This design was run with a modified .lib file in place of the original IHP SG13G2 PDK's. Gate delays, capacitances and power were changed (see the excerpt below), so these are not the results of the original IHP SG13G2. The PDK's .lef, .gds and wire RC files are unchanged.

File: src/rtl/mem_access_seq.sv
// MEM-stage memory access sequencer.
// Runs one access at a time over a valid/ready request port with a separate
// response strobe. The hazard unit is stalled while an access is pending.
// Load results are sign/zero-extended before they go to WB.
// An access that never gets a response is completed by a timeout.
module mem_access_seq #(
  parameter int unsigned TIMEOUT_CYCLES = 1023,
  parameter int unsigned CNT_W          = 10
) (
  input  logic        clk,
  input  logic        rst_n,
  input  logic        rd_req_MEM,
  input  logic [3:0]  wr_en_MEM,
  input  logic [2:0]  load_type_MEM,
  input  logic [31:0] addr_MEM,
  input  logic [31:0] wdata_MEM,
  input  logic        bubbleM,
  output logic        stall_mem,
  output logic [31:0] rdata_WB,
  output logic        rdata_valid,
  output logic        err_timeout,
  output logic        mem_req_valid,
  input  logic        mem_req_ready,
  output logic [3:0]  mem_we,
  output logic [31:0] mem_addr,
  output logic [31:0] mem_wdata,
  input  logic        mem_rsp_valid,
  input  logic [31:0] mem_rsp_data
);

  typedef enum logic [1:0] {
    S_IDLE = 2'd0,
    S_REQ  = 2'd1,
    S_WAIT = 2'd2,
    S_DONE = 2'd3
  } state_e;

  localparam logic [2:0] LT_LB  = 3'd1;
  localparam logic [2:0] LT_LH  = 3'd2;
  localparam logic [2:0] LT_LBU = 3'd4;
  localparam logic [2:0] LT_LHU = 3'd5;

  // Extracts the addressed byte/half of the word and extends it.
  // The low offset bit is ignored for halfwords; misaligned halves are not trapped.
  function automatic logic [31:0] load_extend(input logic [31:0] word,
                                              input logic [2:0]  ltype,
                                              input logic [1:0]  off);
    logic [7:0]  b;
    logic [15:0] h;
    logic [31:0] r;
    case (off)
      2'd0:    b = word[7:0];
      2'd1:    b = word[15:8];
      2'd2:    b = word[23:16];
      2'd3:    b = word[31:24];
      default: b = word[7:0];
    endcase
    h = off[1] ? word[31:16] : word[15:0];
    case (ltype)
      LT_LB:   r = {{24{b[7]}}, b};
      LT_LBU:  r = {24'h000000, b};
      LT_LH:   r = {{16{h[15]}}, h};
      LT_LHU:  r = {16'h0000, h};
      default: r = word;   // LW, NOREGWRITE and the unused codes 6/7
    endcase
    return r;
  endfunction

  state_e      state_q, state_d;
  logic [CNT_W-1:0] cnt_q, cnt_d;
  logic [2:0]  ltype_q, ltype_d;
  logic        is_load_q, is_load_d;
  logic [3:0]  we_q, we_d;
  logic [31:0] addr_q, addr_d;
  logic [31:0] wdata_q, wdata_d;
  logic [31:0] rdata_q, rdata_d;
  logic        err_q, err_d;
  logic        rvalid_q;
  logic        req_valid_q;

  logic        acc_s;
  logic        timeout_hit_s;

  assign acc_s = rd_req_MEM | (|wr_en_MEM);

  // A zero timeout disables the forced completion entirely.
  assign timeout_hit_s = (TIMEOUT_CYCLES != 32'd0) &&
                         (cnt_q == CNT_W'(TIMEOUT_CYCLES - 32'd1));

  // Next-state, access latching, counter, and result capture.
  always_comb begin
    state_d   = state_q;
    cnt_d     = cnt_q;
    ltype_d   = ltype_q;
    is_load_d = is_load_q;
    we_d      = we_q;
    addr_d    = addr_q;
    wdata_d   = wdata_q;
    rdata_d   = rdata_q;
    err_d     = err_q;
    case (state_q)
      S_IDLE: begin
        if (acc_s) begin
          state_d   = S_REQ;
          cnt_d     = '0;
          ltype_d   = load_type_MEM;
          // A store with a stray read request stays a store.
          is_load_d = rd_req_MEM & ~(|wr_en_MEM);
          we_d      = wr_en_MEM;
          addr_d    = addr_MEM;
          wdata_d   = wdata_MEM;
        end else begin
          state_d = S_IDLE;
        end
      end
      S_REQ: begin
        if (mem_req_ready) begin
          state_d = S_WAIT;
        end else begin
          state_d = S_REQ;
        end
      end
      S_WAIT: begin
        cnt_d = cnt_q + CNT_W'(1);
        if (mem_rsp_valid) begin
          state_d = S_DONE;
          if (is_load_q) begin
            rdata_d = load_extend(mem_rsp_data, ltype_q, addr_q[1:0]);
          end else begin
            rdata_d = rdata_q;
          end
        end else if (timeout_hit_s) begin
          state_d = S_DONE;
          err_d   = 1'b1;
          rdata_d = 32'h0000_0000;
        end else begin
          state_d = S_WAIT;
        end
      end
      S_DONE: begin
        if (!bubbleM) begin
          state_d = S_IDLE;
        end else begin
          state_d = S_DONE;
        end
      end
      default: begin
        state_d = S_IDLE;
      end
    endcase
  end

  // State, latched access and registered outputs; reset aborts any access.
  always_ff @(posedge clk or negedge rst_n) begin
    if (!rst_n) begin
      state_q     <= S_IDLE;
      cnt_q       <= '0;
      ltype_q     <= 3'd0;
      is_load_q   <= 1'b0;
      we_q        <= 4'd0;
      addr_q      <= 32'h0000_0000;
      wdata_q     <= 32'h0000_0000;
      rdata_q     <= 32'h0000_0000;
      err_q       <= 1'b0;
      rvalid_q    <= 1'b0;
      req_valid_q <= 1'b0;
    end else begin
      state_q     <= state_d;
      cnt_q       <= cnt_d;
      ltype_q     <= ltype_d;
      is_load_q   <= is_load_d;
      we_q        <= we_d;
      addr_q      <= addr_d;
      wdata_q     <= wdata_d;
      rdata_q     <= rdata_d;
      err_q       <= err_d;
      rvalid_q    <= (state_d == S_DONE) & is_load_d;
      req_valid_q <= (state_d == S_REQ);
    end
  end

  // Stall covers the IDLE cycle in which an access appears, so no extra cycle is lost.
  assign stall_mem     = ((state_q == S_IDLE) & acc_s) | (state_q == S_REQ) | (state_q == S_WAIT);
  assign rdata_WB      = rdata_q;
  assign rdata_valid   = rvalid_q;
  assign err_timeout   = err_q;
  assign mem_req_valid = req_valid_q;
  assign mem_we        = we_q;
  assign mem_addr      = {addr_q[31:2], 2'b00};
  assign mem_wdata     = wdata_q;

endmodule
File: config.mk
export PLATFORM = ihp-sg13g2
export DESIGN_NAME = mem_access_seq
export DESIGN_NICKNAME = d
export VERILOG_FILES = /design/src/rtl/mem_access_seq.sv
export SDC_FILE = /design/constraint.sdc
export NUM_CORES = 1
export LEC_CHECK = 0
export BUFFER_PORTS_ARGS = -buffer_cell sg13g2_buf_1
export CAP_MARGIN = 20
export CORE_ASPECT_RATIO = 0.6
export CORE_MARGIN = 20
export CORE_UTILIZATION = 40
export CTS_CLUSTER_DIAMETER = 50
export DETAILED_ROUTE_END_ITERATION = 8
export LIB_FILES = /design/modified/sg13g2_stdcell_typ_1p20V_25C.lib
export PLACE_DENSITY = 0.67
export SYNTH_ARGS = -nofsm -noshare
export SYNTH_HDL_FRONTEND = slang
export SYNTH_SLANG_ARGS = --single-unit
File: constraint.sdc
create_clock -name clk -period 0.8 [get_ports clk]
set_input_delay 0.12 -clock clk [delete_from_list [all_inputs] [get_ports clk]]
set_output_delay 0.12 -clock clk [all_outputs]
set_load 0.01 [all_outputs]
File: ihp-sg13g2_excerpts/config.mk
# From ihp-sg13g2/config.mk (excerpt)
# The design's config.mk overrides what is set with ?=.
export DONT_USE_CELLS += \
sg13g2_lgcp_1 \
sg13g2_sighold \
sg13g2_slgcp_1 \
sg13g2_dfrbp_2
export IO_PLACER_V ?= Metal2
export IO_PLACER_H ?= Metal3
export CORE_MARGIN ?= 17.5
export PLACE_DENSITY ?= 0.65
export MIN_ROUTING_LAYER    ?= Metal2
export MAX_ROUTING_LAYER    ?= Metal5
File: ihp-sg13g2_excerpts/tech.lef
# From ihp-sg13g2/lef/sg13g2_tech.lef (excerpt)
LAYER Metal2
  TYPE ROUTING ;
  DIRECTION VERTICAL ;
  PITCH 0.48 ;
  WIDTH 0.20 ;
END Metal2
LAYER Metal3
  TYPE ROUTING ;
  DIRECTION HORIZONTAL ;
  PITCH 0.42 ;
  WIDTH 0.20 ;
END Metal3
LAYER Metal4
  TYPE ROUTING ;
  DIRECTION VERTICAL ;
  PITCH 0.48 ;
  WIDTH 0.20 ;
END Metal4
LAYER Metal5
  TYPE ROUTING ;
  DIRECTION HORIZONTAL ;
  PITCH 0.42 ;
  WIDTH 0.20 ;
END Metal5
# From ihp-sg13g2/lef/sg13g2_stdcell.lef (excerpt)
SITE CoreSite
  CLASS CORE ;
  SIZE 0.48 BY 3.78 ;
END CoreSite
File: ihp-sg13g2_excerpts/setRC.tcl
# From ihp-sg13g2/setRC.tcl (excerpt)
# kohm/um and pF/um, for estimates until the routed wires are extracted.
set_layer_rc -layer Metal2 -resistance 2.53519E-03 -capacitance 1.69121E-04
set_layer_rc -layer Metal3 -resistance 1.54329E-03 -capacitance 1.82832E-04
set_layer_rc -layer Metal4 -resistance 6.31424E-04 -capacitance 1.66454E-04
set_layer_rc -layer Metal5 -resistance 6.84051E-04 -capacitance 8.57431E-05
set_wire_rc -signal -resistance 2.07259E-03 -capacitance 1.73072E-04
set_wire_rc -clock -resistance 2.48603E-03 -capacitance 1.44812E-04
File: ihp-sg13g2_excerpts/modified/cells.lib
/* Modified .lib (not the original IHP SG13G2 values) */
/* An excerpt, not the whole library; the values are the modified ones that the flow read. It holds,
   for a selection of cell families, the type with the most total area after synthesis (run 1). It
   also covers part of the worst setup path after synthesis (run 1). Delay tables are given for some
   arcs of that path, cut to the rows and columns near its slews and loads. The other tables are
   samples, cut to their first index points. Other cells, attributes and tables are omitted. */
/* /design/modified/sg13g2_stdcell_typ_1p20V_25C.lib (modified) */
library (sg13g2_stdcell_typ_1p20V_25C) {
  delay_model : table_lookup;
  capacitive_load_unit (1,pf);
  leakage_power_unit : "1pW";
  time_unit : "1ns";
  voltage_unit : "1V";
  input_threshold_pct_fall : 50;
  input_threshold_pct_rise : 50;
  nom_voltage : 1.2;
  output_threshold_pct_fall : 50;
  output_threshold_pct_rise : 50;
  slew_lower_threshold_pct_fall : 20;
  slew_lower_threshold_pct_rise : 20;
  slew_upper_threshold_pct_fall : 80;
  slew_upper_threshold_pct_rise : 80;
  power_lut_template (POWER_7x7ds1) {
    variable_1 : input_transition_time;
    variable_2 : total_output_net_capacitance;
  }
  lu_table_template (TIMING_DELAY_7x7ds1) {
    variable_1 : input_net_transition;
    variable_2 : total_output_net_capacitance;
  }
  power_lut_template (passive_POWER_7x1ds1) {
    variable_1 : input_transition_time;
  }
  cell (sg13g2_a21oi_1) {
    area : 9.072;
    cell_leakage_power : 105.319;
    pin (Y) {
      direction : "output";
      function : "!((A1*A2)+B1)";
      max_capacitance : 0.3;
    }
    pin (A1) {
      direction : "input";
      capacitance : 0.00310434;
    }
    pin (A2) {
      direction : "input";
      capacitance : 0.00314097;
    }
    pin (B1) {
      direction : "input";
      capacitance : 0.00296464;
    }
  }
  cell (sg13g2_a21oi_2) {
    area : 14.5152;
    pin (Y) {
      direction : "output";
      function : "!((A1*A2)+B1)";
      max_capacitance : 0.6;
      timing () {
        related_pin : "A2";
        timing_sense : negative_unate;
        timing_type : combinational;
        cell_fall (TIMING_DELAY_7x7ds1) {
          index_1 ("0.0966, 0.174");
          index_2 ("0.001, 0.0468, 0.078");
          values ( \
            "0.0632045, 0.161287, 0.220764", \
            "0.0797057, 0.190974, 0.252912" \
          );
        }
      }
    }
    pin (A1) {
      direction : "input";
      capacitance : 0.00598743;
    }
    pin (A2) {
      direction : "input";
      capacitance : 0.00626269;
    }
    pin (B1) {
      direction : "input";
      capacitance : 0.00580931;
    }
  }
  cell (sg13g2_and2_1) {
    area : 9.072;
    cell_leakage_power : 108.712;
    pin (X) {
      direction : "output";
      function : "(A*B)";
      max_capacitance : 0.3;
      timing () {
        related_pin : "A";
        timing_sense : positive_unate;
        timing_type : combinational;
        cell_rise (TIMING_DELAY_7x7ds1) {
          index_1 ("0.0186, 0.0966");
          index_2 ("0.001, 0.0234");
          values ( \
            "0.0662975, 0.135082", \
            "0.0984872, 0.168245" \
          );
        }
      }
    }
    pin (A) {
      direction : "input";
      capacitance : 0.0022883;
    }
    pin (B) {
      direction : "input";
      capacitance : 0.00228251;
    }
  }
  cell (sg13g2_buf_1) {
    area : 7.2576;
    cell_leakage_power : 107.007;
    pin (X) {
      direction : "output";
      function : "A";
      max_capacitance : 0.3;
    }
    pin (A) {
      direction : "input";
      capacitance : 0.00190125;
    }
  }
  cell (sg13g2_buf_8) {
    area : 23.5872;
    pin (X) {
      direction : "output";
      function : "A";
      max_capacitance : 2.4;
      timing () {
        related_pin : "A";
        timing_sense : positive_unate;
        timing_type : combinational;
        cell_rise (TIMING_DELAY_7x7ds1) {
          index_1 ("0.0186, 0.0966, 0.174");
          index_2 ("0.001, 0.1872");
          values ( \
            "0.0424615, 0.0978204", \
            "0.0711957, 0.127448", \
            "0.0898898, 0.147635" \
          );
        }
      }
    }
    pin (A) {
      direction : "input";
      capacitance : 0.00719526;
    }
  }
  cell (sg13g2_dfrbpq_1) {
    area : 48.9888;
    cell_leakage_power : 755.564;
    pin (Q) {
      direction : "output";
      function : "IQ";
      max_capacitance : 0.3;
      timing () {
        related_pin : "CLK";
        timing_sense : non_unate;
        timing_type : rising_edge;
        cell_rise (TIMING_DELAY_7x7ds1) {
          index_1 ("0.0186, 0.0966");
          index_2 ("0.001, 0.0234");
          values ( \
            "0.0890978, 0.126287", \
            "0.110513, 0.14803" \
          );
        }
      }
    }
    pin (CLK) {
      direction : "input";
      capacitance : 0.00282507;
      internal_power () {
        rise_power (passive_POWER_7x1ds1) {
          index_1 ("0.0186, 0.0966");
          values ( \
            "0.015576, 0.0150313" \
          );
        }
      }
    }
    pin (D) {
      direction : "input";
      capacitance : 0.00144801;
    }
    pin (RESET_B) {
      direction : "input";
      capacitance : 0.00518839;
    }
    ff (IQ,IQN) {
      clear : "RESET_B'";
      clocked_on : "CLK";
      next_state : "D";
    }
  }
  cell (sg13g2_inv_1) {
    area : 5.4432;
    cell_leakage_power : 57.3329;
    pin (Y) {
      direction : "output";
      function : "!(A)";
      max_capacitance : 0.3;
      timing () {
        related_pin : "A";
        timing_sense : negative_unate;
        timing_type : combinational;
        cell_rise (TIMING_DELAY_7x7ds1) {
          index_1 ("0.0186, 0.0966");
          index_2 ("0.001, 0.0234, 0.039");
          values ( \
            "0.0154235, 0.0636727, 0.0961028", \
            "0.0298751, 0.0955342, 0.129256" \
          );
        }
      }
    }
    pin (A) {
      direction : "input";
      capacitance : 0.00249468;
    }
  }
  cell (sg13g2_mux2_1) {
    area : 18.144;
    cell_leakage_power : 197.071;
    pin (X) {
      direction : "output";
      function : "(!S*A0)+(S*A1)";
      max_capacitance : 0.3;
      timing () {
        related_pin : "A0";
        timing_sense : positive_unate;
        timing_type : combinational;
        cell_rise (TIMING_DELAY_7x7ds1) {
          index_1 ("0.0186, 0.0966");
          index_2 ("0.001, 0.0234, 0.039");
          values ( \
            "0.0590995, 0.111927, 0.145133", \
            "0.0856657, 0.138743, 0.172021" \
          );
        }
      }
      internal_power () {
        related_pin : "S";
        rise_power (POWER_7x7ds1) {
          index_1 ("0.0186, 0.0966, 0.174");
          index_2 ("0.001, 0.0234");
          values ( \
            "0.00744295, 0.00775504", \
            "0.00736805, 0.00766432", \
            "0.00734247, 0.00758068" \
          );
        }
      }
    }
    pin (A0) {
      direction : "input";
      capacitance : 0.00250249;
    }
    pin (A1) {
      direction : "input";
      capacitance : 0.00259615;
    }
    pin (S) {
      direction : "input";
      capacitance : 0.00454528;
    }
  }
  cell (sg13g2_nand3_1) {
    area : 9.072;
    cell_leakage_power : 92.4159;
    pin (Y) {
      direction : "output";
      function : "!(A*B*C)";
      max_capacitance : 0.3;
    }
    pin (A) {
      direction : "input";
      capacitance : 0.0025054;
    }
    pin (B) {
      direction : "input";
      capacitance : 0.00261826;
    }
    pin (C) {
      direction : "input";
      capacitance : 0.00259188;
    }
  }
  cell (sg13g2_nand4_1) {
    area : 10.8864;
    pin (Y) {
      direction : "output";
      function : "!(A*B*C*D)";
      max_capacitance : 0.3;
      timing () {
        related_pin : "A";
        timing_sense : negative_unate;
        timing_type : combinational;
        cell_fall (TIMING_DELAY_7x7ds1) {
          index_1 ("0.0186, 0.0966");
          index_2 ("0.001, 0.0234");
          values ( \
            "0.0394281, 0.162985", \
            "0.0574658, 0.185956" \
          );
        }
      }
    }
    pin (A) {
      direction : "input";
      capacitance : 0.0024978;
    }
    pin (B) {
      direction : "input";
      capacitance : 0.002619;
    }
    pin (C) {
      direction : "input";
      capacitance : 0.00263529;
    }
    pin (D) {
      direction : "input";
      capacitance : 0.00260943;
    }
  }
  cell (sg13g2_nor2_2) {
    area : 10.8864;
    pin (Y) {
      direction : "output";
      function : "!(A+B)";
      max_capacitance : 0.3;
      timing () {
        related_pin : "B";
        timing_sense : negative_unate;
        timing_type : combinational;
        cell_rise (TIMING_DELAY_7x7ds1) {
          index_1 ("0.0186, 0.0966");
          index_2 ("0.0234, 0.039");
          values ( \
            "0.0784606, 0.11453", \
            "0.105261, 0.142141" \
          );
        }
      }
    }
    pin (A) {
      direction : "input";
      capacitance : 0.00551315;
    }
    pin (B) {
      direction : "input";
      capacitance : 0.0053241;
    }
  }
  cell (sg13g2_nor2b_1) {
    area : 9.072;
    cell_leakage_power : 186.269;
    pin (Y) {
      direction : "output";
      function : "!(A+!B_N)";
      max_capacitance : 0.3;
    }
    pin (A) {
      direction : "input";
      capacitance : 0.00277731;
    }
    pin (B_N) {
      direction : "input";
      capacitance : 0.00215263;
    }
  }
  cell (sg13g2_nor4_2) {
    area : 21.7728;
    pin (Y) {
      direction : "output";
      function : "!(A+B+C+D)";
      max_capacitance : 0.6;
      timing () {
        related_pin : "B";
        timing_sense : negative_unate;
        timing_type : combinational;
        cell_rise (TIMING_DELAY_7x7ds1) {
          index_1 ("0.0186, 0.0966, 0.174, 0.3294");
          index_2 ("0.001, 0.0468");
          values ( \
            "0.0840576, 0.301155", \
            "0.1041, 0.322247", \
            "0.117144, 0.339022", \
            "0.135118, 0.370832" \
          );
        }
      }
    }
    pin (A) {
      direction : "input";
      capacitance : 0.00547094;
    }
    pin (B) {
      direction : "input";
      capacitance : 0.0054313;
    }
    pin (C) {
      direction : "input";
      capacitance : 0.00538846;
    }
    pin (D) {
      direction : "input";
      capacitance : 0.00525727;
    }
  }
  cell (sg13g2_o21ai_1) {
    area : 9.072;
    cell_leakage_power : 102.578;
    pin (Y) {
      direction : "output";
      function : "!((A1+A2)*B1)";
      max_capacitance : 0.3;
      timing () {
        related_pin : "A2";
        timing_sense : negative_unate;
        timing_type : combinational;
        cell_fall (TIMING_DELAY_7x7ds1) {
          index_1 ("0.0186, 0.0966");
          index_2 ("0.001, 0.0234");
          values ( \
            "0.0267392, 0.0908976", \
            "0.0425446, 0.114744" \
          );
        }
      }
      internal_power () {
        related_pin : "B1";
        rise_power (POWER_7x7ds1) {
          index_1 ("0.0186, 0.0966");
          index_2 ("0.001, 0.0234");
          values ( \
            "0.00195054, 0.00254204", \
            "0.0017739, 0.00227019" \
          );
        }
      }
    }
    pin (A1) {
      direction : "input";
      capacitance : 0.00377614;
    }
    pin (A2) {
      direction : "input";
      capacitance : 0.00374147;
    }
    pin (B1) {
      direction : "input";
      capacitance : 0.00359479;
    }
  }
  cell (sg13g2_or4_1) {
    area : 14.5152;
    cell_leakage_power : 178.717;
    pin (X) {
      direction : "output";
      function : "(A+B+C+D)";
      max_capacitance : 0.3;
      timing () {
        related_pin : "A";
        timing_sense : positive_unate;
        timing_type : combinational;
        cell_rise (TIMING_DELAY_7x7ds1) {
          index_1 ("0.0186, 0.0966, 0.174");
          index_2 ("0.001, 0.0234, 0.039");
          values ( \
            "0.0425565, 0.0864303, 0.114267", \
            "0.0696969, 0.113474, 0.14132", \
            "0.0884514, 0.133007, 0.160751" \
          );
        }
      }
    }
    pin (A) {
      direction : "input";
      capacitance : 0.00212204;
    }
    pin (B) {
      direction : "input";
      capacitance : 0.00204766;
    }
    pin (C) {
      direction : "input";
      capacitance : 0.0020208;
    }
    pin (D) {
      direction : "input";
      capacitance : 0.00195348;
    }
  }
  cell (sg13g2_tielo) {
    area : 7.2576;
    cell_leakage_power : 82.7226;
    pin (L_LO) {
      direction : "output";
      function : "0";
    }
  }
  cell (sg13g2_xnor2_1) {
    area : 14.5152;
    cell_leakage_power : 227.877;
    pin (Y) {
      direction : "output";
      function : "!(A^B)";
      max_capacitance : 0.3;
      timing () {
        related_pin : "A";
        timing_sense : non_unate;
        timing_type : combinational;
        cell_rise (TIMING_DELAY_7x7ds1) {
          index_1 ("0.0186, 0.0966, 0.174");
          index_2 ("0.001, 0.0234");
          values ( \
            "0.0478686, 0.164045", \
            "0.0721053, 0.192353", \
            "0.0871615, 0.216803" \
          );
        }
      }
    }
    pin (A) {
      direction : "input";
      capacitance : 0.00612775;
    }
    pin (B) {
      direction : "input";
      capacitance : 0.00554626;
    }
  }
}
Results with the modified .lib:
== Word level (Yosys, flattened, before mapping) ==
Cells that the tools add are included.

* Output and inout bits: 104
* Input bits: 109
* Register bits: 119

* Bitwise gates (word level): 8
* Equal/unequal tests: 15
* Multiplexer cells: 16
* Reductions and logical operators: 9
* $add $sub $neg: 1

{| class="wikitable"
|+ Operators with widths
! operator !! number
|-
| 32-bit case mux with 4 select lines || 1
|-
| 32-bit 2-to-1 mux || 3
|-
| 8-bit case mux with 4 select lines || 1
|-
| 10-bit case mux with 2 select lines || 1
|-
| 16-bit 2-to-1 mux || 1
|-
| 10-bit by 1-bit adder with 10-bit output (second input constant) || 1
|-
| 10-bit == test (second input constant) || 1
|-
| 2-bit == test (second input constant) || 5
|-
| 10-bit 2-to-1 mux || 1
|-
| 2-bit case mux with 4 select lines || 1
|-
| 2-bit by 1-bit == test with 1-bit output (second input constant) || 3
|-
| 3-bit == test (second input constant) || 2
|-
| 3-bit AND reduction || 2
|-
| 1-bit 2-to-1 mux || 5
|-
| 2-bit logical NOT || 2
|-
| 2-bit 2-to-1 mux || 2
|-
| 2-bit AND reduction || 2
|-
| 2-bit nonzero test || 2
|-
| 4-bit OR reduction || 1
|-
| 1-bit AND || 3
|-
| 3-bit by 1-bit == test with 1-bit output (second input constant) || 1
|-
| 3-bit by 2-bit == test with 1-bit output (second input constant) || 1
|-
| 1-bit bitwise OR || 3
|-
| 2-bit by 1-bit != test with 1-bit output (second input constant) || 1
|-
| 2 further kinds || 3
|}

== Logic depth before layout (Yosys ltp) ==
Gate-level depths: netlist (run 1).

* Depth after elaboration: 6
* Mapped depth: 8
* Gate-level depth less buffers: 5

== Worst setup path before layout (run 1) ==
Ideal clock, no wire load.

* Path kind: register -> register
* From: register cnt_q[4]
* To: register rdata_q[10] (netlist: rdata_WB[10])
* Setup time: 68 ps
* Data arrival time: 694 ps
* Data required time: 732 ps
* Slack: 38 ps
* Clock period less this slack: 762 ps
* Stages on the path, launching flop included: 8
* Cells stage by stage: dfrbpq_1 buf_8 nand4_1 nor4_2 a21oi_2 nor2_2 buf_8 o21ai_1

* Cells in the longest elaborated chain, start to end: 3

{| class="wikitable"
|+ Ends and longest elaborated chain
! element !! line !! text
|-
| start: declaration || 70 || <nowiki>logic [CNT_W-1:0] cnt_q, cnt_d;</nowiki>
|-
| start signal: assignment || 169 || <nowiki>cnt_q <= cnt_d;</nowiki>
|-
| 10-bit == test || 88 || <nowiki>(cnt_q == CNT_W'(TIMEOUT_CYCLES - 32'd1));</nowiki>
|-
| 2-bit nonzero test (no line) || n/a ||
|-
| 3-bit AND reduction (no line) || n/a ||
|-
| end signal: assignment || 175 || <nowiki>rdata_q <= rdata_d;</nowiki>
|-
| end: declaration || 76 || <nowiki>logic [31:0] rdata_q, rdata_d;</nowiki>
|}

Every way passes these cells.
A chain may end at the register's enable or synchronous reset.

== Worst setup path after layout (run 1) ==
* From: register addr_q[0]
* To: register rdata_q[16] (netlist: rdata_WB[16])

* Cells in the longest elaborated chain, start to end: 5

{| class="wikitable"
|+ Ends and longest elaborated chain
! element !! line !! text
|-
| start: declaration || 74 || <nowiki>logic [31:0] addr_q, addr_d;</nowiki>
|-
| start signal: assignment || 173 || <nowiki>addr_q <= addr_d;</nowiki>
|-
| 2-bit == test, or another cell as far along || 51 || <nowiki>case (off)</nowiki>
|-
| 8-bit case mux with 4 select lines (*) || 51 ||
|-
| 32-bit case mux with 4 select lines (*) || 59 || <nowiki>case (ltype)</nowiki>
|-
| 32-bit 2-to-1 mux (*) || 127 || <nowiki>if (is_load_q) begin</nowiki>
|-
| 32-bit 2-to-1 mux (*) || 125 || <nowiki>if (mem_rsp_valid) begin</nowiki>
|}

Mark *: on every way between the ends. The rest lies on a longest branch, timed or not. The select of a mux whose other input is x is not followed.

== Cells and area after synthesis (run 1), for the excerpt's cell types ==
{| class="wikitable"
|+ Instances and area
! library cell !! number !! total area (µm²)
|-
| dfrbpq_1 || 119 || 5829.7
|-
| mux2_1 || 83 || 1506.0
|-
| o21ai_1 || 86 || 780.2
|-
| buf_1 || 49 || 355.6
|-
| inv_1 || 48 || 261.3
|-
| nor2b_1 || 28 || 254.0
|-
| a21oi_1 || 23 || 208.7
|-
| buf_8 || 8 || 188.7
|-
| nand3_1 || 15 || 136.1
|-
| and2_1 || 14 || 127.0
|-
| nor4_2 || 2 || 43.5
|-
| a21oi_2 || 2 || 29.0
|-
| xnor2_1 || 2 || 29.0
|-
| or4_1 || 1 || 14.5
|-
| nand4_1 || 1 || 10.9
|-
| nor2_2 || 1 || 10.9
|-
| tielo || 1 || 7.3
|-
| other types (17) || 94 || 928.7
|-
| total || 577 || 10721.0
|}

== Cell delays on the worst setup path before layout (run 1) ==
Ideal clock, no wire load.

* Path kind: register -> register
* Launch clock arrival: 0.0000 ns

{| class="wikitable"
|+ Arc by arc
! library cell !! arc !! edges !! input slew (ns) !! output load (pF) !! cell delay (ns)
|-
| dfrbpq_1 || CLK -> Q || rise -> rise || 0.0000 || 0.0073 || 0.0944
|-
| buf_8 || A -> X || rise -> rise || 0.0236 || 0.0166 || 0.0490
|-
| nand4_1 || A -> Y || rise -> fall || 0.0168 || 0.0112 || 0.0953
|-
| nor4_2 || B -> Y || fall -> rise || 0.1091 || 0.0119 || 0.1582
|-
| a21oi_2 || A2 -> Y || rise -> fall || 0.1293 || 0.0087 || 0.0876
|-
| nor2_2 || B -> Y || fall -> rise || 0.0521 || 0.0259 || 0.0958
|-
| buf_8 || A -> X || rise -> rise || 0.0994 || 0.0395 || 0.0835
|-
| o21ai_1 || A2 -> Y || rise -> fall || 0.0276 || 0.0015 || 0.0299
|}

* Data arrival time: 0.6938 ns
* Data required time: 0.7316 ns
* Slack: 0.0379 ns

Results with the modified .lib:
==> results.md, run 1 <==
- The overall routing resource usage is 8.696%.
- The floorplan step defined a die boundary enclosing 41930 um2.
- The routed layout has 5474 vias.
- For this floorplan the total number of well-tap instances is 0.
- In the routed design, unresolved DRC markers number 0.
- The area of the multi-input gates is 3943 um2.
- The first detailed-routing pass ran for 4 iterations.
- The family with the most delay on the worst path is compound AO/OA/AOI/OAI gates.
- The final count of hold timing violations was 0.
- The later pin in the worst-skew pair is clocked with a latency of 240 ps.
- The final layout contains 1074 nets.
- TritonCTS built the clock tree.
- The leakage power is 1015 nW.
- The final weighted congestion in routability-driven placement is 0.5513.
- The critical path startpoint category is a flip-flop.
- The amount of wire on Metal4 after detailed routing is 797 um.
- The area overhead of the layout relative to synthesis is 43.56%.
- The portion of the post-synthesis area used by sequential elements is 54.38%.
- Setup repair after global routing could not meet its margin everywhere.
- The number of slew-limit violations in the final report is 0.
- The slew at the pin closest to its max-slew limit is 186.4 ps.
- The initial antenna violation count is 0.
- After routing, the total negative slack on setup checks comes to 0 ps.
- For the final database, setup skew stands at 4.481 ps.
- For this run the aggregate overflow at the end of global routing stands at 0.
- STA puts the critical path data arrival time at 960 ps.
- The checks that failed: fanout limit.
- The count of nets left with antenna violations after detail routing is 0.
- The HPWL after detailed placement is 21830 um.
- Once the floorplan was initialized, standard cells occupied 42.06% of the core.
- The master cell of the clock root buffer is sg13g2_buf_8.
- The core area is 25490 um2.
- CTS built an H-tree with a depth of 5.
- The number of global-route vias before repair is 5765.
- The worst relative slew slack is 92.57%.
- Summed over its instances, the top area cell type makes up 54.38% of the synthesized netlist area.
- The number of buffers inserted by port buffering is 210.
- Clock tree synthesis inserted a total of 49 buffers.
- The clock net in this run drives a total of 119 sinks.
- The number of warning messages in the yosys log is 1.
- The floorplan row count is 32.
- The total buffers and inverters traversed by the critical path is 1.
- The count of routing violations after the opening detailed-route iteration is 271.
- The die outline width is 251.4 um.
- The total setup violations reported at the end of the flow is 0.
- Counting the fill cells in the layout gives 1284.
- Dividing the detail-routed via count by the number of cells gives 5.632.
- The routed design uses 11880 um of Metal3 wire.
- The tightest min-delay check is of the input pin to flip-flop type.
- The cell count after synthesis came out at 577.
- By area the synthesized netlist is led by sg13g2_dfrbpq_1, sg13g2_mux2_1, sg13g2_o21ai_1.
- STA classifies the critical path endpoint as a flip-flop.
- In the final routing, the length of wire on Metal2 measures 15160 um.
- The commonest cells after synthesis are sg13g2_dfrbpq_1, sg13g2_o21ai_1, sg13g2_mux2_1, sg13g2_buf_1, sg13g2_inv_1.
- The required arrival time at the worst endpoint is 970 ps.
- The mean post-synth cell area is 18.58 um2.
- By instance count, the cell type seen most on the critical path is sg13g2_o21ai_1.
- The largest total area in the synthesized netlist belongs to sg13g2_dfrbpq_1.
- The first global-routing pass estimated 42000 um of wire.
- In this design, the stage delay of the slowest critical-path cell is 180 ps.
- Summed over all layers, the routed wires come to 27840 um.
- The instance area at placement is 12590 um2.
- The register area is 5841 um2.
- Counting I/O delays and the setup requirement, the final critical path takes 782.9 ps.
- 213 I/O pins were placed.
- The maximum VDD drop is 41.83 mV.
- The power density of the placed cells is 2447 nW/um2.
- The area of the mapped netlist is 10720 um2.
- The count of distinct cell types in the synthesized netlist is 34.
- The maximum number of pins on one net before global-route repair is 17.
- The slowest cell on the critical path is sg13g2_a221oi_1.
- The maximum count of clock buffers along a single path is 3.
- In the finished design, the share of the clock period the worst path needs comes to 97.87%.
- The post-route standard cell area excluding fillers is 15390 um2.
- The average detailed-routed wire length per instance is 28.65 um.
- 0 antenna diodes ended up in the layout.
- The signal on the critical path passes through mux2_1 -> a221oi_1 -> nor3_2 -> buf_2 -> o21ai_1 -> o21ai_1.
- The clock transition at the registers of the reported paths is 20 ps.
- The primary flip-flop cell chosen by synthesis mapping is sg13g2_dfrbpq_1.
- The flow ran to the end, but the final reports show violations.
- The critical path is of the flip-flop to flip-flop type.
- Measured on the finished design, the core utilization comes to 60.39%.
- The number of max-fanout violations in the final report is 1.
- The worst-path maximum fanout is 5.
- The flip-flop and latch count after synthesis is 119.
- In the post-synthesis netlist, the cell with the most instances is sg13g2_dfrbpq_1.
- The timing-limited maximum frequency is 1277 MHz.
- The fraction of layout cells with a size suffix above 1 is 14.20%.
- The count of max-cap constraint violations is 0.
- Measured along the y axis, the die boundary spans 166.8 um.
power by group:
part / internal, mW / switching (mW)
Clock: 7.74 / 2.17
Combinational: 5.14 / 4.70
Sequential: 17.0 / 0.958
state kept, by name (all words and copies together) (netlist names), 2 cells and up:
name,flops
state_q,2
addr_q,32
mem_wdata,32
rdata_WB,32
ltype_q,3
cnt_q,10
mem_we,4
cell families (layout without fill, tap and decap cells):
kind of cell | Yosys count | in the layout | synth area share [%]
AO/OA/AOI/OAI | 130 | 130 | 11.78
AND/OR/NAND/NOR | 119 | 119 | 10.27
XOR/XNOR | 4 | 4 | 0.5416
other | 1 | 2 | 0.06770
multiplexers | 83 | 83 | 14.05
flip-flops | 119 | 119 | 54.38
buffers and inverters | 121 | 515 | 8.919
routing by layer:
metal   track usage (%)  vias to the layer above  share of wire, %
Metal1                -                     2829                 -
Metal5                0                        -                 0
Metal4           0.3701                        0               2.9
Metal2            21.74                     2507                54
Metal3            13.51                      138                43
through the flow:
stage	setup WS (ps)	cells	total power [mW]	hold slack (ps)
after global routing	-24.73	972	39.23	0.9041
after detailed placement	-89.54	846	27.07	170.4
after global placement	-69.55	846	26.74	164.1
after CTS	3.212	953	37.38	0.07991
final	17.06	972	37.67	11.33
after floorplan	37.89	578	23.71	161.8
worst paths after layout:
path	from	end	slack (ps)	depth (start not counted)
max	addr_q[0]$_DFFE_PN0P_	rdata_WB[16]$_DFFE_PN0P_	20	6
min	addr_MEM[21]	addr_q[21]$_DFFE_PN0P_	10	2
max reg2reg	addr_q[0]$_DFFE_PN0P_	rdata_WB[16]$_DFFE_PN0P_	20	6
min reg2reg	rdata_WB[16]$_DFFE_PN0P_	rdata_WB[16]$_DFFE_PN0P_	170	2
max in group asynchronous	rst_n	mem_we[2]$_DFFE_PN0P_	410	4
min in group asynchronous	rst_n	rdata_WB[18]$_DFFE_PN0P_	100	2
final cells by class:
cell class / count / area share, %
tie: 2 / 0.09431
timing repair buffer: 409 / 24.02
multi-input combinational: 336 / 25.62
sequential: 119 / 37.95
clock buffer: 58 / 10.62
inverter: 48 / 1.698
worst register-to-register path, stage by stage, from the launching register on:
cell             delay [ps]
sg13g2_dfrbpq_2         110
sg13g2_mux2_1           140
sg13g2_a221oi_1         180
sg13g2_nor3_2            70
sg13g2_buf_2             80
sg13g2_o21ai_1           90
sg13g2_o21ai_1           40
layout by cell type (no fill, tap or decap), types with 23 or more instances in the layout:
master / count
sg13g2_inv_1: 48
sg13g2_a21oi_1: 23
sg13g2_dlygate4sd3_1: 49
sg13g2_nor2b_1: 26
sg13g2_buf_2: 50
sg13g2_o21ai_1: 86
sg13g2_mux2_1: 83
sg13g2_dfrbpq_1: 113
sg13g2_buf_8: 38
sg13g2_buf_1: 298
timing repair:
item	CTS	global route
endpoints found under the hold margin	44	5
setup buffers	6	17
resized for setup	9	35
hold buffers	44	5
setup endpoints to repair	28	34
pin swaps	5	25
Power figures use the tool's default switching activity.
==> inputs of run 2 (changes only) <==
BUFFER_PORTS_ARGS = -buffer_cell sg13g2_buf_2   (was -buffer_cell sg13g2_buf_1)
CORE_UTILIZATION = 46   (was 40)
PLACE_DENSITY = 0.75   (was 0.67)
REMOVE_ABC_BUFFERS = 1   (was unset)
Results with the modified .lib:
==> run 2 against run 1 <==
  * The run still ends with fanout limit unresolved
  * Total power is 3.6% higher
  * First-iteration DRC count is 49% higher
  * Sequential share of layout area is 1.0 points lower
  * Cell area is 2.8% higher
  * Critical path type unchanged
==> results.md, run 2 (same netlist as run 1, synthesis figures left out) <==
- The final critical-path share of the clock period is 99.47% (+1.6 points).
- The core area is 22320 um2 (-12%).
- The aggregate global routing overflow is 0 (unchanged).
- The maximum VDD drop is 41.48 mV (-0.84%).
- The number of global-route vias before repair came to 5887 (+2.1%).
- The setup slack after layout was 4.244 ps (-12.81 ps).
- The wire length of the first global-routing pass is 43760 um (+4.2%).
- The worst hold slack across all endpoints is 13.98 ps (+2.652 ps).
- The overall routing resource usage came to 10.27% (+1.6 points).
- The detail-routed via count per cell is 5.990 (+6.4%).
- The maximum level of the CTS H-tree is 5 (unchanged).
- The total number of tap cells was 0 (unchanged).
- The clock latency of the later-clocked register in the worst-skew pair is 250 ps (about the same).
- The count of routing violations after the opening detailed-route iteration is 403 (+49%).
- STA classifies the critical path endpoint as a flip-flop.
- Among the stages of the critical path, the cell type that occurs most often is sg13g2_o21ai_1.
- The floorplan row count came to 30 (-6.3%).
- The worst reg-to-reg path cell count is 7 (+1).
- The number of primary I/O pins was 213 (unchanged).
- The die outline width is 237.1 um (-5.7%).
- The number of slew-limit violations in the final report is 0 (unchanged).
- The routed length on Metal2 is 16240 um (+7.1%).
- The average detailed-routed wire length per instance is 31.42 um (+9.7%).
- The total vias in the final route was 5894 (+7.7%).
- The total Metal3 wirelength after detailed routing came to 13260 um (+12%).
- The count of max-cap constraint violations is 0 (unchanged).
- The total setup violations reported at the end of the flow was 0 (unchanged).
- The initial core utilization is 48.04% (+6.0 points).
- The amount of wire on Metal4 after detailed routing is 1368 um (+72%).
- In this run the critical register-to-register path is launched from addr_q[0]$_DFFE_PN0P_.
- The maximum count of clock buffers along a single path is 3 (unchanged).
- The worst hold endpoint is mem_wdata[6]$_DFFE_PN0P_.
- The number of max-fanout violations in the final report came to 1 (unchanged).
- The TritonCTS buffer count came to 49 (unchanged).
- The die area is 37520 um2 (-11%).
- The critical hold path startpoint is wdata_MEM[6].
- The uppermost metal layer occupied by signal nets is Metal5.
- The path class of the lowest-slack min-delay path is input pin to flip-flop.
- The clock tree from TritonCTS is built.
- The signal on the critical path passes through mux2_1 -> a221oi_1 -> nor3_2 -> buf_2 -> buf_4 -> o21ai_1 -> o21ai_1.
- The clock transition at the registers of the reported paths is 20 ps (about the same).
- The total buffers and inverters traversed by the critical path is 2 (+1).
- The post-route minimum period came to 795.8 ps (+12.81 ps).
- The count of clock tree sinks is 119 (unchanged).
- The HPWL after detailed placement is 21860 um (+0.13%).
- Setup repair after global routing could not meet its margin everywhere.
- The worst-case register-to-register setup slack is 4 ps (about the same).
- The worst relative slew slack is 92.49% (about the same).
- Leaving out fill and tap cells, the most frequent cell in the layout is sg13g2_buf_2.
- The antenna cell count is 0 (unchanged).
- Leaving out fill and tap cells, the most frequent cells in the layout are sg13g2_buf_2, sg13g2_dfrbpq_1, sg13g2_buf_1, sg13g2_o21ai_1, sg13g2_mux2_1.
- The timing-limited maximum frequency was 1257 MHz (-1.6%).
- The critical path is of the flip-flop to flip-flop type.
- The number of optimization iterations in the first detailed-route pass was 4 (unchanged).
- The data arrival time of the critical path was 970 ps (about the same).
- The power density of the placed cells is 2468 nW/um2 (+0.84%).
- The slowest cell on the critical path is sg13g2_a221oi_1.
- The worst-path maximum fanout is 8 (+3).
- The layout filler cell count is 973 (-24%).
- The final count of hold timing violations is 0 (unchanged).
- The initial antenna violation count is 0 (unchanged).
- The required arrival time at the worst endpoint is 980 ps (about the same).
- The leakage power is 714.2 nW (-30%).
- The final sum of negative setup slack is 0 ps (unchanged).
- The final weighted congestion in routability-driven placement is 0.5397 (-2.1%).
- The post-detailed-routing wire length is 30920 um (+11%).
- The clock skew is 7.075 ps (+2.594 ps).
- The fraction of layout cells with a size suffix above 1 is 35.57% (+21 points).
- Compared with the post-synthesis result, the final layout area differs by 47.52%.
- The height of the die is 158.3 um (-5.1%).
- The slew at the pin closest to its max-slew limit is 188.4 ps (+2.030 ps).
- The post-detailed-route DRC marker count came to 0 (unchanged).
- The final layout net count is 1086 (+1.1%).
- The run finished, with violations left.
- The number of buffers inserted by port buffering is 210 (unchanged).
- The count of nets left with antenna violations after detail routing is 0 (unchanged).
- The pre-CTS worst setup slack came to -73.58 ps (+15.96 ps).
- The family with the most delay on the worst path is compound AO/OA/AOI/OAI gates.
- The cell sitting at the root of the clock tree is a sg13g2_buf_8.
- The largest incremental delay on the critical path is 160 ps (-20 ps).
- The number of stages on the worst hold path is 2 (unchanged).
- The critical path startpoint category is a flip-flop.
- The maximum number of pins on one net before global-route repair is 17 (unchanged).
- The final reports fail on fanout limit.
- The endpoint identified for the worst register-to-register timing path is rdata_WB[20]$_DFFE_PN0P_.
## run 2: cell count changes in the layout (fill, tap and decap cells not counted), moves of 2 or more
cell	before	now
sg13g2_buf_8	38	36
sg13g2_buf_4	14	16
sg13g2_buf_16	18	16
sg13g2_buf_1	298	95
sg13g2_dlygate4sd3_1	49	53
sg13g2_buf_2	50	263
## run 2: layer usage
| layer | vias to the layer above | GRT usage [%] |
|---|---|---|
| Metal5 | - | 0 |
| Metal4 | 4 | 0.4684 |
| Metal3 | 247 | 16.21 |
| Metal2 | 2800 | 25.57 |
| Metal1 | 2843 | - |
## run 2: timing repair
item                       4_1_cts  5_1_grt
setup buffers                    1       18
hold buffers                    45        8
hold endpoints to repair        46        8
resized for setup                8       24
setup endpoints to repair       31       34
pin swaps                        3       23
## run 2: worst reg2reg max path, stage delays in order (launching register included)
cell             delay [ps]
sg13g2_dfrbpq_2         110
sg13g2_mux2_1           130
sg13g2_a221oi_1         160
sg13g2_nor3_2            50
sg13g2_buf_2             80
sg13g2_buf_4             80
sg13g2_o21ai_1           70
sg13g2_o21ai_1           40
## run 2: power by group
part	internal (mW)	switching (mW)
Sequential	17.0	1.12
Clock	7.75	2.30
Combinational	5.84	5.07
Total	30.5	8.49
## run 2: layout make-up
| type | count | area, um2 | share of cell area [%] |
|---|---|---|---|
| clock buffers | 58 | 1635 | 10.34 |
| inverters | 48 | 263.1 | 1.663 |
| multi-input cells | 336 | 3952 | 24.99 |
| flip-flops and latches | 119 | 5839 | 36.92 |
| tie cells | 2 | 14.52 | 0.09177 |
| repair buffers | 421 | 4113 | 26.01 |
## run 2: worst max-delay path by stage
| stage | from | endpoint | slack, ps | cells after the start |
|---|---|---|---|---|
| floorplan | wr_en_MEM[2] | cnt_q[7]$_DFFE_PN0P_ | -1690 | 5 |
| global placement | wr_en_MEM[2] | mem_wdata[1]$_DFFE_PN0P_ | -40 | 7 |
| detailed placement | wr_en_MEM[2] | mem_wdata[7]$_DFFE_PN0P_ | -70 | 7 |
| CTS | addr_q[1]$_DFFE_PN0P_ | rdata_WB[27]$_DFFE_PN0P_ | -7 | 7 |
| global route | cnt_q[4]$_DFFE_PN0P_ | rdata_WB[14]$_DFFE_PN0P_ | -20 | 7 |
| finish | addr_q[0]$_DFFE_PN0P_ | rdata_WB[20]$_DFFE_PN0P_ | 4 | 7 |
## run 2: metrics by stage
step | util (%) | cells | instance area, um2 | total power, mW
finish | 70.87 | 984 | 15820 | 39.03
global route | 70.87 | 984 | 15820 | 40.35
CTS | 69.25 | 959 | 15460 | 38.32
detailed placement | 58.50 | 856 | 13050 | 28.03
global placement | 58.50 | 856 | 13050 | 27.57
floorplan | - | 505 | 10030 | 22.49
==> inputs of run 3 (changes only) <==
PLACE_DENSITY = 0.82   (was 0.75)
SETUP_SLACK_MARGIN = 0.5   (was unset)
Results with the modified .lib:
==> run 3 against run 2 <==
  * The flow finishes with violations (fanout limit, setup timing)
  * Setup slack worse by 21 ps
  * Final cell count up 9.5%
  * Clock power about the same
  * Maximum frequency down 2.6%
  * Critical path type unchanged
  * Largest cell class is now buffers
==> results.md, run 3 (same netlist as run 1, synthesis figures left out) <==
- In this design, the largest share of critical-path delay is due to compound AO/OA/AOI/OAI gates.
- The maximum level of the CTS H-tree is 5 (unchanged).
- The post-detailed-route DRC marker count is 0 (unchanged).
- The maximum VDD drop is 82.11 mV (+98%).
- The aggregate global routing overflow was 0 (unchanged).
- The wire length of the first global-routing pass was 46570 um (+6.4%).
- The timing-limited maximum frequency is 1224 MHz (-2.6%).
- The TritonCTS buffer count is 49 (unchanged).
- The master cell of the clock root buffer is sg13g2_buf_8.
- The instance area at placement is 13080 um2 (+0.21%).
- The fraction of power spent switching nets is 21.39% (-0.36 points).
- The required arrival time at the worst endpoint is 980 ps (about the same).
- The worst relative slew slack is 92.21% (-0.28 points).
- The antenna cell count is 0 (unchanged).
- The maximum count of clock buffers along a single path is 3 (unchanged).
- The area growth from synthesis to layout is 75.63%.
- The floorplan row count is 30 (unchanged).
- The initial antenna violation count is 0 (unchanged).
- The clock skew is 11.89 ps (+4.818 ps).
- The layout filler cell count came to 626 (-36%).
- The logic gate share of total power is 41.1% (+13 points).
- The clock transition at the registers of the reported paths was 20 ps (about the same).
- The detail-routed via count per cell is 6.026 (+0.60%).
- The number of buffers inserted by port buffering is 210 (unchanged).
- The most common library cell in the layout ignoring fill and taps is sg13g2_buf_1.
- The fraction of layout cells with a size suffix above 1 came to 45.31% (+9.7 points).
- The final sum of negative setup slack is -44.38 ps (-44.38 ps).
- The count of routing violations after the opening detailed-route iteration is 504 (+25%).
- The HPWL after detailed placement was 21160 um (-3.2%).
- The number of max-fanout violations in the final report is 1 (unchanged).
- The slowest cell on the critical path is sg13g2_a221oi_1.
- The die outline width is 237.1 um (unchanged).
- The total buffers and inverters traversed by the critical path is 3 (+1).
- The largest incremental delay on the critical path is 160 ps (about the same).
- The top cell types in the final layout, fill and taps aside, are sg13g2_buf_1, sg13g2_buf_2, sg13g2_buf_8, sg13g2_o21ai_1, sg13g2_mux2_1.
- The count of max-cap constraint violations was 0 (unchanged).
- The die area came to 37520 um2 (unchanged).
- The number of stages on the worst hold path came to 2 (unchanged).
- TritonCTS built the clock tree.
- The internal power summed over all cells was 38.85 mW (+27%).
- The number of slew-limit violations in the final report is 0 (unchanged).
- The post-route minimum period was 816.9 ps (+21.17 ps).
- The setup slack after layout is -16.93 ps (-21.17 ps).
- The data arrival time of the critical path is 990 ps (+20 ps).
- The core area is 22320 um2 (unchanged).
- The leakage power is 568.5 nW (-20%).
- The min-delay analysis places its worst path in the category input pin to flip-flop.
- The flow ran to the end, but the final reports show violations.
- The worst setup path is captured at a flip-flop.
- The clock network power share is 20.7% (-5.0 points).
- The height of the die is 158.3 um (unchanged).
- The slew at the pin closest to its max-slew limit came to 195.4 ps (+7.018 ps).
- The overall routing resource usage is 11.15% (+0.88 points).
- The power density of the placed cells is 2625 nW/um2 (+6.4%).
- The number of primary I/O pins came to 213 (unchanged).
- The initial core utilization is 48.04% (unchanged).
- The final core utilization is 84.37% (+14 points).
- The final layout net count is 1179 (+8.6%).
- The post-detailed-routing wire length is 37740 um (+22%).
- The clock latency of the later-clocked register in the worst-skew pair is 260 ps (about the same).
- The area of the multi-input gates is 4021 um2 (+1.7%).
- The worst reg-to-reg path cell count is 8 (+1).
- The critical path depth was 8 (+1).
- The number of global-route vias before repair came to 6061 (+3.0%).
- The count of nets left with antenna violations after detail routing is 0 (unchanged).
- The count of clock tree sinks is 119 (unchanged).
- The worst-path maximum fanout was 5 (-3).
- The checks that failed: fanout limit, setup timing.
- Setup repair after global routing could not meet its margin everywhere.
- The final critical-path share of the clock period was 102.1% (+2.6 points).
- The maximum number of pins on one net before global-route repair is 17 (unchanged).
- The total number of tap cells is 0 (unchanged).
- The critical path goes through nor2b_2 -> buf_1 -> a221oi_1 -> nor3_2 -> buf_8 -> buf_8 -> o21ai_1 -> o21ai_1.
- The sum of internal, switching and leakage power is 49.43 mW (+27%).
- The pre-CTS worst setup slack was -77.77 ps (-4.193 ps).
- The total vias in the final route is 6490 (+10%).
- The type of the setup path with the least slack is flip-flop to flip-flop.
- The final count of hold timing violations is 0 (unchanged).
- The switching power total is 10.57 mW (+25%).
- The number of optimization iterations in the first detailed-route pass is 4 (unchanged).
- The average detailed-routed wire length per instance is 35.04 um (+12%).
- STA classifies the critical path startpoint as a flip-flop.
- The register area was 5978 um2 (+2.4%).
- The post-route standard cell area excluding fillers is 18830 um2 (+19%).
- The sequential share of power is 38.2% (-8.1 points).
- The final weighted congestion in routability-driven placement is 0.5385 (-0.22%).
- The total setup violations reported at the end of the flow is 5 (+5).
[run 3: changes by cell type in the layout (fill, tap and decap cells not counted), moves of 3 or more]
| cell | delta |
|---|---|
| sg13g2_dlygate4sd3_1 | -53 |
| sg13g2_a21oi_1 | -6 |
| sg13g2_buf_1 | +100 |
| sg13g2_buf_16 | +30 |
| sg13g2_dfrbpq_2 | +77 |
| sg13g2_buf_4 | +5 |
| sg13g2_nor2_2 | +3 |
| sg13g2_buf_8 | +97 |
| sg13g2_buf_2 | -86 |
| sg13g2_nor2_1 | -3 |
| sg13g2_a21oi_2 | +6 |
| sg13g2_dfrbpq_1 | -77 |
[run 3: layout make-up]
| cell class | instances | area share [%] |
|---|---|---|
| tie cells | 2 | 0.07709 |
| inverters | 48 | 1.416 |
| flip-flops and latches | 119 | 31.75 |
| repair buffers | 514 | 36.72 |
| multi-input cells | 336 | 21.35 |
| clock buffers | 58 | 8.682 |
[run 3: metrics by stage]
stage	hold slack (ps)	std cells
floorplan	161.8	505
global placement	165.7	860
CTS	-21.54	1029
finish	6.613	1077
global route	-18.22	1077
detailed placement	159.8	860
[run 3: worst paths after layout]
path	endpoint	slack (ps)	start
worst max-delay path	rdata_WB[16]$_DFFE_PN0P_	-20	ltype_q[0]$_DFFE_PN0P_
worst max register to register	rdata_WB[16]$_DFFE_PN0P_	-20	ltype_q[0]$_DFFE_PN0P_
max in group asynchronous	mem_wdata[4]$_DFFE_PN0P_	520	rst_n
worst min-delay path	mem_req_valid$_DFF_PN0_	7	mem_req_ready
worst min register to register	err_timeout$_DFFE_PN0P_	170	err_timeout$_DFFE_PN0P_
min in group asynchronous	rdata_WB[0]$_DFFE_PN0P_	30	rst_n
[run 3: power groups by stage]
stage,sequential (mW),clock [mW],combinational [mW]
2_1_floorplan,18.4,0,4.11
3_3_place_gp,17.9,0,9.73
3_5_place_dp,17.9,0,10.0
4_1_cts,18.3,9.99,15.5
5_1_grt,19.0,10.6,21.3
6_report,18.9,10.3,20.3
[run 3: worst register-to-register path: stages, from the launching register on]
cell and delay [ps]:
sg13g2_dfrbpq_1 110, sg13g2_nor2b_2 70, sg13g2_buf_1 60, sg13g2_a221oi_1 160, sg13g2_nor3_2 60, sg13g2_buf_8 70
sg13g2_buf_8 60, sg13g2_o21ai_1 90, sg13g2_o21ai_1 60
[run 3: metal layers]
metal	GRT usage (%)	part of all wire, %	wire length [um]
Metal2	28.10	54	20280
Metal5	0	0.14	54
Metal3	17.49	40	15280
Metal4	0.3123	5.6	2121
[run 3: timing repair]
action                                  in CTS  in global routing
pin swaps                                   41                 23
setup buffers                              111                 48
gates resized for setup                    218                130
hold endpoints to repair                    39                 29
endpoints found under the setup margin     282                276
